**src/rtl/fp_align_stage.sv**
```systemverilog
// Exponent-compare / mantissa-align stage of the FP adder: orders the operand pair by magnitude
// and right-shifts the smaller mantissa. Define FPALIGN_GRS_EN to add the SML_GRS guard/round/sticky output.
module fp_align_stage #(
    parameter int MW = 24,
    parameter int EW = 8
) (
    input  logic          clk,
    input  logic          rst_n,
    input  logic          in_valid,
    output logic          in_ready,
    input  logic [MW-1:0] a1,
    input  logic [MW-1:0] b1,
    input  logic [EW-1:0] ae1,
    input  logic [EW-1:0] be1,
    input  logic          as1,
    input  logic          bs1,
    output logic          out_valid,
    input  logic          out_ready,
    output logic [MW-1:0] big_m,
    output logic [MW-1:0] sml_m,
    output logic [EW-1:0] exp,
    output logic          big_s,
    output logic          eff_sub,
`ifdef FPALIGN_GRS_EN
    output logic [2:0]    sml_grs,
`endif
    output logic          swap
);

    // Stage 1: ordered operands plus exponent difference
    logic          s1_v_q, s1_v_d;
    logic [MW-1:0] s1_big_q, s1_big_d;
    logic [MW-1:0] s1_sml_q, s1_sml_d;
    logic [EW-1:0] s1_diff_q, s1_diff_d;
    logic [EW-1:0] s1_exp_q, s1_exp_d;
    logic          s1_bs_q, s1_bs_d;
    logic          s1_eff_q, s1_eff_d;
    logic          s1_swap_q, s1_swap_d;

    // Stage 2: aligned result
    logic          s2_v_q, s2_v_d;
    logic [MW-1:0] s2_big_q, s2_big_d;
    logic [MW-1:0] s2_sml_q, s2_sml_d;
    logic [EW-1:0] s2_exp_q, s2_exp_d;
    logic          s2_bs_q, s2_bs_d;
    logic          s2_eff_q, s2_eff_d;
    logic          s2_swap_q, s2_swap_d;
    logic [2:0]    s2_grs_q, s2_grs_d;

    logic          s2_load;
    logic          accept;
    logic          a_big;
    logic [MW-1:0] sml_shift;
    logic [2:0]    grs;

    assign s2_load  = !s2_v_q || out_ready;
    assign in_ready = !s1_v_q || s2_load;
    assign accept   = in_valid && in_ready;

    // Full tie (equal exponent and mantissa) keeps A in the big slot.
    assign a_big = (ae1 > be1) || ((ae1 == be1) && (a1 >= b1));

`ifdef FPALIGN_GRS_EN
    localparam int XW = 2 * MW + 2;
    localparam logic [EW:0] GRS_LIM = (EW + 1)'(MW + 2);
    logic [XW-1:0] ext;

    // The MW+2 zero bits below the mantissa catch every bit shifted out for DIFF <= MW+1.
    always_comb begin
        ext       = {s1_sml_q, {(MW + 2){1'b0}}} >> s1_diff_q;
        sml_shift = ext[XW-1 -: MW];
        if ({1'b0, s1_diff_q} >= GRS_LIM)
            grs = {2'b00, |s1_sml_q};
        else
            grs = {ext[MW+1], ext[MW], |ext[MW-1:0]};
    end

    assign sml_grs = s2_grs_q;
`else
    always_comb begin
        sml_shift = s1_sml_q >> s1_diff_q;
        grs       = 3'b000;
    end
`endif

    always_comb begin
        s1_v_d    = s1_v_q;
        s1_big_d  = s1_big_q;
        s1_sml_d  = s1_sml_q;
        s1_diff_d = s1_diff_q;
        s1_exp_d  = s1_exp_q;
        s1_bs_d   = s1_bs_q;
        s1_eff_d  = s1_eff_q;
        s1_swap_d = s1_swap_q;
        if (in_ready)
            s1_v_d = in_valid;
        if (accept) begin
            s1_big_d  = a_big ? a1 : b1;
            s1_sml_d  = a_big ? b1 : a1;
            s1_diff_d = a_big ? (ae1 - be1) : (be1 - ae1);
            s1_exp_d  = a_big ? ae1 : be1;
            s1_bs_d   = a_big ? as1 : bs1;
            s1_eff_d  = as1 ^ bs1;
            s1_swap_d = !a_big;
        end
    end

    always_comb begin
        s2_v_d    = s2_v_q;
        s2_big_d  = s2_big_q;
        s2_sml_d  = s2_sml_q;
        s2_exp_d  = s2_exp_q;
        s2_bs_d   = s2_bs_q;
        s2_eff_d  = s2_eff_q;
        s2_swap_d = s2_swap_q;
        s2_grs_d  = s2_grs_q;
        if (s2_load)
            s2_v_d = s1_v_q;
        if (s2_load && s1_v_q) begin
            s2_big_d  = s1_big_q;
            s2_sml_d  = sml_shift;
            s2_exp_d  = s1_exp_q;
            s2_bs_d   = s1_bs_q;
            s2_eff_d  = s1_eff_q;
            s2_swap_d = s1_swap_q;
            s2_grs_d  = grs;
        end
    end

    always_ff @(posedge clk or negedge rst_n) begin
        if (!rst_n) begin
            s1_v_q    <= 1'b0;
            s1_big_q  <= '0;
            s1_sml_q  <= '0;
            s1_diff_q <= '0;
            s1_exp_q  <= '0;
            s1_bs_q   <= 1'b0;
            s1_eff_q  <= 1'b0;
            s1_swap_q <= 1'b0;
            s2_v_q    <= 1'b0;
            s2_big_q  <= '0;
            s2_sml_q  <= '0;
            s2_exp_q  <= '0;
            s2_bs_q   <= 1'b0;
            s2_eff_q  <= 1'b0;
            s2_swap_q <= 1'b0;
            s2_grs_q  <= 3'b000;
        end else begin
            s1_v_q    <= s1_v_d;
            s1_big_q  <= s1_big_d;
            s1_sml_q  <= s1_sml_d;
            s1_diff_q <= s1_diff_d;
            s1_exp_q  <= s1_exp_d;
            s1_bs_q   <= s1_bs_d;
            s1_eff_q  <= s1_eff_d;
            s1_swap_q <= s1_swap_d;
            s2_v_q    <= s2_v_d;
            s2_big_q  <= s2_big_d;
            s2_sml_q  <= s2_sml_d;
            s2_exp_q  <= s2_exp_d;
            s2_bs_q   <= s2_bs_d;
            s2_eff_q  <= s2_eff_d;
            s2_swap_q <= s2_swap_d;
            s2_grs_q  <= s2_grs_d;
        end
    end

    assign out_valid = s2_v_q;
    assign big_m     = s2_big_q;
    assign sml_m     = s2_sml_q;
    assign exp       = s2_exp_q;
    assign big_s     = s2_bs_q;
    assign eff_sub   = s2_eff_q;
    assign swap      = s2_swap_q;

endmodule
```
**config.mk**
```make
export PLATFORM = ihp-sg13g2
export DESIGN_NAME = fp_align_stage
export DESIGN_NICKNAME = d
export VERILOG_FILES = /design/src/rtl/fp_align_stage.sv
export SDC_FILE = /design/constraint.sdc
export NUM_CORES = 1
export LEC_CHECK = 0
export BUFFER_PORTS_ARGS = -buffer_cell sg13g2_buf_2
export CAP_MARGIN = 20
export CORE_ASPECT_RATIO = 1.75
export CORE_UTILIZATION = 52
export CTS_CLUSTER_SIZE = 4
export DETAILED_ROUTE_END_ITERATION = 6
export PLACE_DENSITY = 0.78
export SETUP_SLACK_MARGIN = 0.2
export SYNTH_ARGS = -nofsm -noshare
export SYNTH_HDL_FRONTEND = slang
export SYNTH_SLANG_ARGS = --single-unit
```
**constraint.sdc**
```tcl
create_clock -name clk -period 1.9 [get_ports clk]
set_clock_uncertainty 0.15 [all_clocks]
set_input_delay 0.19 -clock clk [delete_from_list [all_inputs] [get_ports clk]]
set_output_delay 0.19 -clock clk [all_outputs]
set_load 0.01 [all_outputs]
```
* Word-level counts from Yosys, hierarchy flattened *
Cells that the tools add are included.

storage, ports and cells
  input port bits = 70
  bits in registers = 128

operators by class
  bitwise logic cells = 1
  eq/ne operators = 1
  shift-type cells = 1
  mux-type cells = 5
  order comparisons = 2
  reduce and logical (&&, ||, !) cells = 9
  add/sub/neg operators = 2

operators by type and width
  operator                      number
  2-to-1 mux 24 bit             2
  >= comparator 24 bit          1
  right shift 24 x 8 -> 24 bit  1
  2-to-1 mux 8 bit              2
  subtractor 8 bit              2
  == test 8 bit                 1
  > comparator 8 bit            1
  logical AND 1 bit             3
  logical NOT 1 bit             3
  logical OR 1 bit              3
  2-to-1 mux 1 bit              1
  XOR 1 bit                     1

* Depth between registers and ports, before layout *
Gate-level depths: netlist of the first run.

  word-level depth = 4
  mapped depth = 12
  mapped depth without buffers = 9

* Worst setup path after synthesis of the first run *
No wires, ideal clock.

  path type = in2reg
  from = in be1[1]
  to = reg s1_exp_q[6]
  slack = 0.072 ns
  cell stages on the path = 12
  setup time = 0.122 ns
  path buffers = 4
  data arrival time = 1.557 ns
  cells stage by stage = buf_16 nor2b_2 a221oi_1 nand4_1 o21ai_1 a221oi_1 buf_4 a21oi_2 buf_16 buf_16 mux2_1 mux2_1

between the ends
  cells in the longest elaborated chain, start to end = 4
  elaborated cells on any way between the ends = 5

RTL lines
  item                                                                        line  text
  start, declared                                                             14    input logic [EW-1:0] be1,
  parallel branches: the longest is 2 deep, another holds > comparator 8 bit  -
  logical OR 1 bit (*)                                                        61    assign a_big = (ae1 > be1) || ((ae1 == be1) && (a1 >= b1));
  2-to-1 mux 8 bit (*)                                                        101   s1_exp_d = a_big ? ae1 : be1;
  end signal, assigned                                                        153   s1_exp_q <= s1_exp_d;
  end, declared                                                               35    logic [EW-1:0] s1_exp_q, s1_exp_d;

Mark *: on every way between the ends.
A chain may end at the register's enable or synchronous reset.

* Final worst setup path of the first run *
  from = in b1[0]
  to = reg s1_sml_q[18]

between the ends
  cells in the longest elaborated chain, start to end = 4

RTL lines
  item                  line  text
  start, declared       12    input logic [MW-1:0] b1,
  >= comparator 24 bit  61
  logical AND 1 bit     61
  logical OR 1 bit      61
  2-to-1 mux 24 bit     99    s1_sml_d = a_big ? b1 : a1;
  end signal, assigned  151   s1_sml_q <= s1_sml_d;
  end, declared         33    logic [MW-1:0] s1_sml_q, s1_sml_d;

No other way between the ends.

==> metrics.yaml, run 1 <==
status:
  status: "finished, violations left"
  violations: "fanout limit"
worst_setup_path:
  worstPathRequired_ns: 2.00
  arrival_ns: 1.81
  rr_startpoint: "s1_diff_q[1]$_DFFE_PN0P_"
  startpoint: "b1[0]"
  critPathKind: "primary input to flop"
  critPathCaptureType: "flop"
  start_kind: "primary input"
  crit_fanout: 8
power_and_ir_drop:
  power.density_mw_per_mm2: 585
  p_leak_nw: 703
  internal_power_mw: 8.30
  power.total_mw: 10.7
  p_seq_frac: 0.446
  switching_share: 0.222
  p_sw_mw: 2.37
  pwr-share-clk: 0.326
  vdd_drop_max_mv: 10.1
  p_comb_frac: 0.228
synth:
  netlist.top_cell.by_area: "dfrbpq_1"
  synth_top_cell_area_share: 0.445
  synth.distinct_cells: 33
  synth_nets: 813
  synth_cells: 743
  ys_top_cells_by_area: "dfrbpq_1 44%, mux2_1 24%, o21ai_1 3.9%"
  syn_area_mm2: 0.0141
  ys_seq_area_frac: 0.445
  synth_warnings: 1
  synth_common_cells: "185 x mux2_1, 128 x dfrbpq_1, 61 x o21ai_1, 54 x nand2_1, 37 x inv_1"
  ys_ff_latch: 128
  synthFlopType: "dfrbpq_1"
  post-synth-top-count-cell: "mux2_1"
  synth.avg_cell_area_um2: 19.0
sta:
  setup_viol: 0
  drv_fanout: 1
  fmax_mhz: 585
  slew_headroom: 0.872
  tightest_slew_ns: 0.320
  maxSlewViolCount: 0
  rsz0062_at_grt: "true"
  finalHoldViolCount: 0
  fin_crit_ns: 1.71
  fin_crit_sh: 0.899
clocking:
  cts.sinks: 128
  clk_latency_ns: 0.37
  clk_pin_slew_worst_paths_ns: 0.02
  cts_buffers: 49
  h-tree-depth: 5
  cts_tree: "built"
  root_buffer: "buf_8"
  clk_path_buf_depth: 3
final_layout:
  fillers: 1175
  nNetsFinal: 1114
  n_antenna_cell: 0
  syn2layout_area_growth_pct: 29.3
  final_layout_size_suffix_gt1_frac: 0.214
  utilization: 0.684
floorplan:
  initial_core_util: 0.529
  die_w_um: 159
  std_cell_rows: 57
  tap_cells: 0
  dieHeight_um: 253
  coreArea_mm2: 0.0267
  pin_count: 131
  die_area_mm2: 0.0403
grt:
  grt_max_degree: 17
  gr-total-overflow: 0
  grt_pass1_vias: 6589
  track_usage: 0.102
  grt_pass1_wl_um: 46900
  antenna_found_initial: 0
routing:
  wl_um: 31400
  drcViolationCount: 0
  dr.pass1.iters: 4
  drtAntennaViolNets: 0
  wl_per_cell_um: 30.1
  vias: 6805
  viasPerCell: 6.53
  drtIter0Drc: 545
run:
  cap_violations: 0
placement:
  portBuffers: 130
  dp_hpwl_um: 22800
  gp_congestion: 0.546
hold_path:
  hold_class: "primary input to asynchronous set/reset pin"
[layout make-up]
type                       instances  area [µm²]  share of cell area
multi-input combinational        526        6870               0.377
sequential                       128        6270               0.344
timing repair buffer             302        3390               0.186
clock buffer                      49        1500              0.0825
inverter                          37         203              0.0111
[layer usage]
layer,wire length (µm),part of all wire,vias to the layer above,global-route usage
Metal2,17400,0.55,3156,0.287
Metal3,11800,0.38,299,0.135
Metal4,2230,0.071,0,0.00399
Metal5,0,0,-,0
Metal1,-,-,3350,-
[cells in the final DEF, fill, tap and decap left out, types with 10 or more instances in the layout]
cell,count
nor2b_1,15
nand2b_1,30
a22oi_1,27
dlygate4sd3_1,55
xor2_1,13
a21oi_1,15
and2_1,10
o21ai_1,61
nor2_1,22
nand2_1,54
buf_1,89
dfrbpq_1,128
buf_8,43
inv_1,36
mux2_1,184
buf_2,138
a221oi_1,11
buf_16,23
nand3_1,19
[sequential cells by signal, summed over array words and instances (netlist names), 8 cells and up]
name and flops:
exp 8, s1_exp_q 8, s1_diff_q 8, s1_sml_q 24, sml_m 24, big_m 24
s1_big_q 24
[worst max-delay path, cell delays in order]
cell	delay [ns]
buf_16	0.05
nor2b_2	0.11
a221oi_1	0.09
a221oi_1	0.18
nand3b_1	0.12
nand4_1	0.21
a22oi_1	0.15
buf_2	0.13
a21oi_2	0.09
buf_8	0.13
buf_8	0.10
mux2_1	0.14
mux2_1	0.11
[power by group through the flow]
stage	Combinational (mW)	Clock, mW	Sequential, mW
2_1_floorplan	1.49	0	4.75
5_1_grt	2.62	3.64	4.82
3_5_place_dp	2.26	0	4.78
3_3_place_gp	2.21	0	4.77
6_report	2.43	3.48	4.76
4_1_cts	2.34	3.50	4.76
[timing repair]
action,CTS,global route
hold buffers,54,1
setup buffers,1,2
endpoints found under the setup margin,56,61
hold endpoints to repair,50,1
resized for setup,0,24
pin swaps,1,5
cloned,0,0
[metrics by stage]
stage	hold WS (ns)	instance area, µm²	worst slack, ns	instances	TNS, ns
after floorplan	0.112	14100	0.106	743	0
after global placement	0.123	15600	-0.205	935	-10.76
after detailed placement	0.125	15600	-0.254	935	-13.62
after CTS	0.00467	18000	0.216	1039	0
after global routing	0.0185	18200	0.0970	1042	0
final	0.0154	18200	0.191	1042	0
[final timing paths]
kind                       depth (start not counted)  slack, ns                  endpoint
max reg2reg                                        9       0.29      sml_m[1]$_DFFE_PN0P_
min reg2reg                                        2       0.13      sml_m[7]$_DFFE_PN0P_
max in group asynchronous                          3       1.11         big_s$_DFFE_PN0P_
min in group clk                                   3       0.02   s1_big_q[9]$_DFFE_PN0P_
min                                                2       0.02      sml_m[5]$_DFFE_PN0P_
max                                               13       0.19  s1_sml_q[18]$_DFFE_PN0P_
[cells by family (layout without fill, tap and decap cells)]
family,Yosys count,in the layout,synth area share
xor gates and xnor gates,20,20,0.0206
and+or+nand+nor,188,188,0.116
buffers and inverters,89,388,0.0692
DFF,128,128,0.445
AOI/OAI and AO/OA,122,122,0.0881
muxes,196,196,0.261
No activity file was read; power rests on OpenSTA's default activity.
==> run 2: changes to the inputs <==
- CORE_UTILIZATION: 52 -> 35
- PLACE_DENSITY: 0.78 -> not set
==> metrics.yaml, run 2 (same netlist as run 1, synthesis figures left out) <==
worst_setup_path:
  arrival_ns: 1.77
  endpoint: "s1_exp_q[7]$_DFFE_PN0P_"
  critPathCaptureType: "flop"
  path_cells: "dlygate4sd3_1 > buf_2 > nand3b_1 > and2_1 > buf_2 > buf_2 > o21ai_1 > dlygate4sd3_1 > o21ai_1"
  cpPeakStageDelay_ns: 0.38
  crit_fanout: 8
  reg2reg_slack_ns: 0.29
  r2r_end: "sml_m[1]$_DFFE_PN0P_"
  r2r_cells: 10
  slowest_stage: "dlygate4sd3_1"
  critPathMostFrequentCell: "buf_2"
  startpoint: "out_ready"
  critPathKind: "primary input to flop"
  rr_startpoint: "s1_diff_q[0]$_DFFE_PN0P_"
  start_kind: "primary input"
  worstPathRequired_ns: 2.00
clocking:
  cts.sinks: 128
  cts_tree: "built"
  clk_pin_slew_worst_paths_ns: 0.02
  h-tree-depth: 5
  root_buffer: "buf_8"
  cts_buffers: 49
  clk_latency_ns: 0.37
  clk_path_buf_depth: 3
sta:
  tightest_slew_ns: 0.302
  fmax_mhz: 598
  setup_viol: 0
  maxSlewViolCount: 0
  fin_crit_ns: 1.67
  slew_headroom: 0.880
  finalHoldViolCount: 0
  drv_fanout: 1
  setup_ws_ns: 0.227
  rsz0062_at_grt: "true"
  fin_crit_sh: 0.880
final_layout:
  nNetsFinal: 1137
  syn2layout_area_growth_pct: 27.4
  fin_cells: 1065
  final_cell_mix: "184 x mux2_1, 146 x buf_2, 127 x dfrbpq_1, 127 x buf_1, 61 x o21ai_1"
  n_antenna_cell: 0
  final_common_cell: "mux2_1"
  multi_input_area_mm2: 0.00687
  fillers: 2343
  seqCellArea_mm2: 0.00627
  final_layout_size_suffix_gt1_frac: 0.211
floorplan:
  die_w_um: 187
  coreArea_mm2: 0.0394
  pin_count: 131
  die_area_mm2: 0.0561
  dieHeight_um: 301
  std_cell_rows: 69
  initial_core_util: 0.358
  tap_cells: 0
hold_path:
  hold_path_depth: 3
  hold_class: "primary input to flop"
grt:
  grt_pass1_wl_um: 46900
  track_usage: 0.0742
  grt_max_degree: 17
  grt_pass1_vias: 6495
  gr-total-overflow: 0
  antenna_found_initial: 0
routing:
  drcViolationCount: 0
  vias: 6585
  viasPerCell: 6.18
  wl_um: 31200
  drtIter0Drc: 403
  drtAntennaViolNets: 0
  wl_per_cell_um: 29.3
  dr.pass1.iters: 4
placement:
  placed_cells: 973
  pre_cts_slack_ns: -0.141
  portBuffers: 130
  dp_hpwl_um: 24600
  gp_congestion: 0.502
status:
  violations: "fanout limit"
  status: "finished, violations left"
power_and_ir_drop:
  power.density_mw_per_mm2: 588
  vdd_drop_max_mv: 12.3
  p_leak_nw: 1470
  power.total_mw: 10.6
run:
  cap_violations: 0
-- run 2: changes by cell type in the layout (fill, tap and decap cells not counted), moves of 4 or more --
cell and change:
buf_8 -4, buf_4 +7, buf_1 +38, buf_2 +8, dlygate4sd3_1 -20, buf_16 -7
-- run 2: layout make-up --
| class | instances | share of cell area |
|---|---|---|
| inverter | 37 | 0.0112 |
| multi-input combinational | 526 | 0.382 |
| sequential | 128 | 0.349 |
| timing repair buffer | 325 | 0.174 |
| clock buffer | 49 | 0.0837 |
-- run 2: worst max-delay path: cells and delay by family --
family	cells	cell delay, ns
AO/OA/AOI/OAI	2	0.09
AND/OR/NAND/NOR	2	0.35
buffers and inverters	5	1.13
-- run 2: how the worst min path moves through the flow --
| stage | start | endpoint | slack (ns) |
|---|---|---|---|
| 2_1_floorplan | s1_swap_q$_DFFE_PN0P_ | s1_swap_q$_DFFE_PN0P_ | 0.11 |
| 3_3_place_gp | sml_m[7]$_DFFE_PN0P_ | sml_m[7]$_DFFE_PN0P_ | 0.13 |
| 3_5_place_dp | s1_eff_q$_DFFE_PN0P_ | s1_eff_q$_DFFE_PN0P_ | 0.13 |
| 4_1_cts | be1[3] | s1_exp_q[3]$_DFFE_PN0P_ | 0.001 |
| 5_1_grt | a1[11] | s1_big_q[11]$_DFFE_PN0P_ | 0.01 |
| 6_report | b1[18] | s1_sml_q[18]$_DFFE_PN0P_ | 0.02 |
-- run 2: timing repair --
| action | in CTS | in global routing |
|---|---|---|
| gates resized for setup | 1 | 9 |
| setup buffers | 0 | 7 |
| hold buffers | 35 | 1 |
| setup endpoints to repair | 1 | 33 |
| endpoints found under the hold margin | 32 | 1 |
| pin swaps | 0 | 1 |
-- run 2: per-layer routing --
metal	vias up	track usage	routed length, µm
Metal1	3400	-	-
Metal2	3007	0.212	18900
Metal3	178	0.0959	11400
Metal4	0	0	1000
Metal5	-	0	0
-- run 2: metrics by stage --
stage / TNS [ns] / util / area, µm² / hold WS (ns)
finish: 0 / 0.455 / 18000 / 0.0232
global route: 0 / 0.455 / 18000 / 0.0101
CTS: 0 / 0.453 / 17900 / 0.00114
detailed placement: -5.22 / 0.400 / 15800 / 0.126
global placement: -1.96 / 0.400 / 15800 / 0.126
floorplan: 0 / - / 14100 / 0.112
-- run 2: report_power, final --
group          total (mW)  internal, mW  switching (mW)
Combinational        2.32          1.26            1.07
Sequential           4.75          4.48           0.269
Clock                3.49          2.49           0.994
==> run 3: changes to the inputs <==
- BUFFER_PORTS_ARGS: -buffer_cell sg13g2_buf_2 -> not set
- DONT_BUFFER_PORTS: not set -> 1
==> metrics.yaml, run 3 (same netlist as run 1, synthesis figures left out) <==
status:
  status: "finished, violations left"
  violations: "fanout limit"
sta:
  setup_viol: 0
  maxSlewViolCount: 0
  fin_crit_sh: 0.848
  finalHoldViolCount: 0
  fin_crit_ns: 1.61
  tightest_slew_ns: 0.378
  drv_fanout: 5
  rsz0062_at_grt: "false"
  slew_headroom: 0.849
  fmax_mhz: 620
floorplan:
  coreArea_mm2: 0.0394
  initial_core_util: 0.358
  die_w_um: 187
  tap_cells: 0
  die_area_mm2: 0.0561
  pin_count: 131
  dieHeight_um: 301
  std_cell_rows: 69
worst_setup_path:
  critPathCaptureType: "flop"
  slowest_stage: "dlygate4sd3_1"
  cp_num_buf_inv: 4
  cp_top_family: "buffers and inverters"
  start_kind: "primary input"
  path_cells: "dlygate4sd3_1 > nor2b_1 > nor3_2 > nand4_1 > o21ai_1 > a221oi_1 > a21oi_2 > buf_8 > buf_1 > buf_8 > mux2_1 > mux2_1"
  critPathKind: "primary input to flop"
  crit_fanout: 7
  cpPeakStageDelay_ns: 0.36
  worstPathRequired_ns: 2.00
  arrival_ns: 1.71
routing:
  wl_per_cell_um: 36.5
  dr.pass1.iters: 6
  wl_um: 32800
  viasPerCell: 6.92
  drcViolationCount: 0
  vias: 6218
  drtIter0Drc: 466
  drtAntennaViolNets: 0
clocking:
  cts_buffers: 49
  h-tree-depth: 5
  cts_tree: "built"
  cts.sinks: 128
  clk_latency_ns: 0.37
  root_buffer: "buf_8"
  clk_pin_slew_worst_paths_ns: 0.02
  clk_path_buf_depth: 3
power_and_ir_drop:
  p_comb_frac: 0.187
  power.total_mw: 10.3
  pwr-share-clk: 0.340
  p_seq_frac: 0.473
  switching_share: 0.218
  p_sw_mw: 2.25
  internal_power_mw: 8.05
  vdd_drop_max_mv: 12.9
  p_leak_nw: 1550
  power.density_mw_per_mm2: 606
final_layout:
  nNetsFinal: 963
  final_common_cell: "mux2_1"
  final_layout_size_suffix_gt1_frac: 0.0999
  syn2layout_area_growth_pct: 20.4
  fin_cells: 898
  final_cell_mix: "184 x mux2_1, 128 x dfrbpq_1, 77 x dlygate4sd3_1, 61 x o21ai_1, 54 x nand2_1"
grt:
  antenna_found_initial: 1
  grt_max_degree: 129
  grt_pass1_vias: 6079
  grt_pass1_wl_um: 46900
  track_usage: 0.0764
  gr-total-overflow: 0
placement:
  dp_hpwl_um: 22300
  portBuffers: 0
  placed_cells: 757
  gp_congestion: 0.504
run:
  cap_violations: 0
hold_path:
  hold_class: "primary input to flop"
-- run 3: changes by cell type in the layout (fill, tap and decap cells not counted), moves of 3 or more --
cell / before / now
dlygate4sd3_1: 35 / 77
buf_8: 39 / 42
antennanp: 0 / 7
buf_2: 146 / 10
buf_4: 10 / 4
buf_16: 16 / 19
buf_1: 127 / 48
-- run 3: power groups by stage --
stage	clock [mW]	combinational (mW)	sequential, mW
5_1_grt	3.67	2.09	4.97
6_report	3.50	1.93	4.88
3_5_place_dp	0	1.72	4.93
2_1_floorplan	0	1.49	4.75
4_1_cts	3.55	1.84	4.91
3_3_place_gp	0	1.69	4.93
-- run 3: through the flow --
step                instance area [µm²]  utilization  hold WS [ns]  TNS [ns]  setup slack, ns
global placement                  14000        0.355         0.124  -0.00911         -0.00189
finish                            17000        0.431        0.0238         0            0.288
detailed placement                14000        0.355         0.129    -0.493          -0.0413
global route                      17000        0.431        0.0152         0            0.204
CTS                               16700        0.424        -0.180         0            0.213
floorplan                         14100            -         0.112         0            0.106
-- run 3: routing by layer --
layer	track usage	routed length [µm]	up-vias
Metal5	0	0	-
Metal4	0.00730	2110	0
Metal2	0.209	18400	2970
Metal3	0.100	12200	196
Metal1	-	-	3052
-- run 3: timing repair --
action                     CTS  global route
setup buffers                0             5
hold endpoints to repair   164            13
hold buffers                75             5
gates resized for setup      0            10
setup endpoints to repair    0            49
-- run 3: cell type report --
| class | count | area [µm²] |
|---|---|---|
| inverters | 37 | 201 |
| clock buffers | 49 | 1500 |
| diodes | 7 | 38.1 |
| fillers | 2292 | 22500 |
| flip-flops and latches | 128 | 6270 |
| repair buffers | 151 | 2100 |
| multi-input cells | 526 | 6870 |
-- run 3: path summary, 6_finish.rpt --
kind / end / cells past startpoint / slack [ns] / start
worst min-delay path: s1_diff_q[0]$_DFFE_PN0P_ / 4 / 0.02 / ae1[0]
min in group asynchronous: s1_sml_q[7]$_DFFE_PN0P_ / 2 / 0.34 / rst_n
worst max-delay path: s1_sml_q[8]$_DFFE_PN0P_ / 12 / 0.29 / be1[0]
worst max register to register: sml_m[1]$_DFFE_PN0P_ / 9 / 0.32 / s1_diff_q[1]$_DFFE_PN0P_
max in group asynchronous: sml_m[10]$_DFFE_PN0P_ / 4 / 0.96 / rst_n
worst min register to register: s1_eff_q$_DFFE_PN0P_ / 2 / 0.14 / s1_eff_q$_DFFE_PN0P_
-- run 3: worst reg2reg max path: stages, from the launching register on --
cell and delay (ns):
dfrbpq_1 0.26, mux2_1 0.21, a22oi_1 0.13, nor2_1 0.09, a21oi_1 0.20, inv_1 0.07
a22oi_1 0.09, o21ai_1 0.08, nor2b_1 0.09, a21o_1 0.10
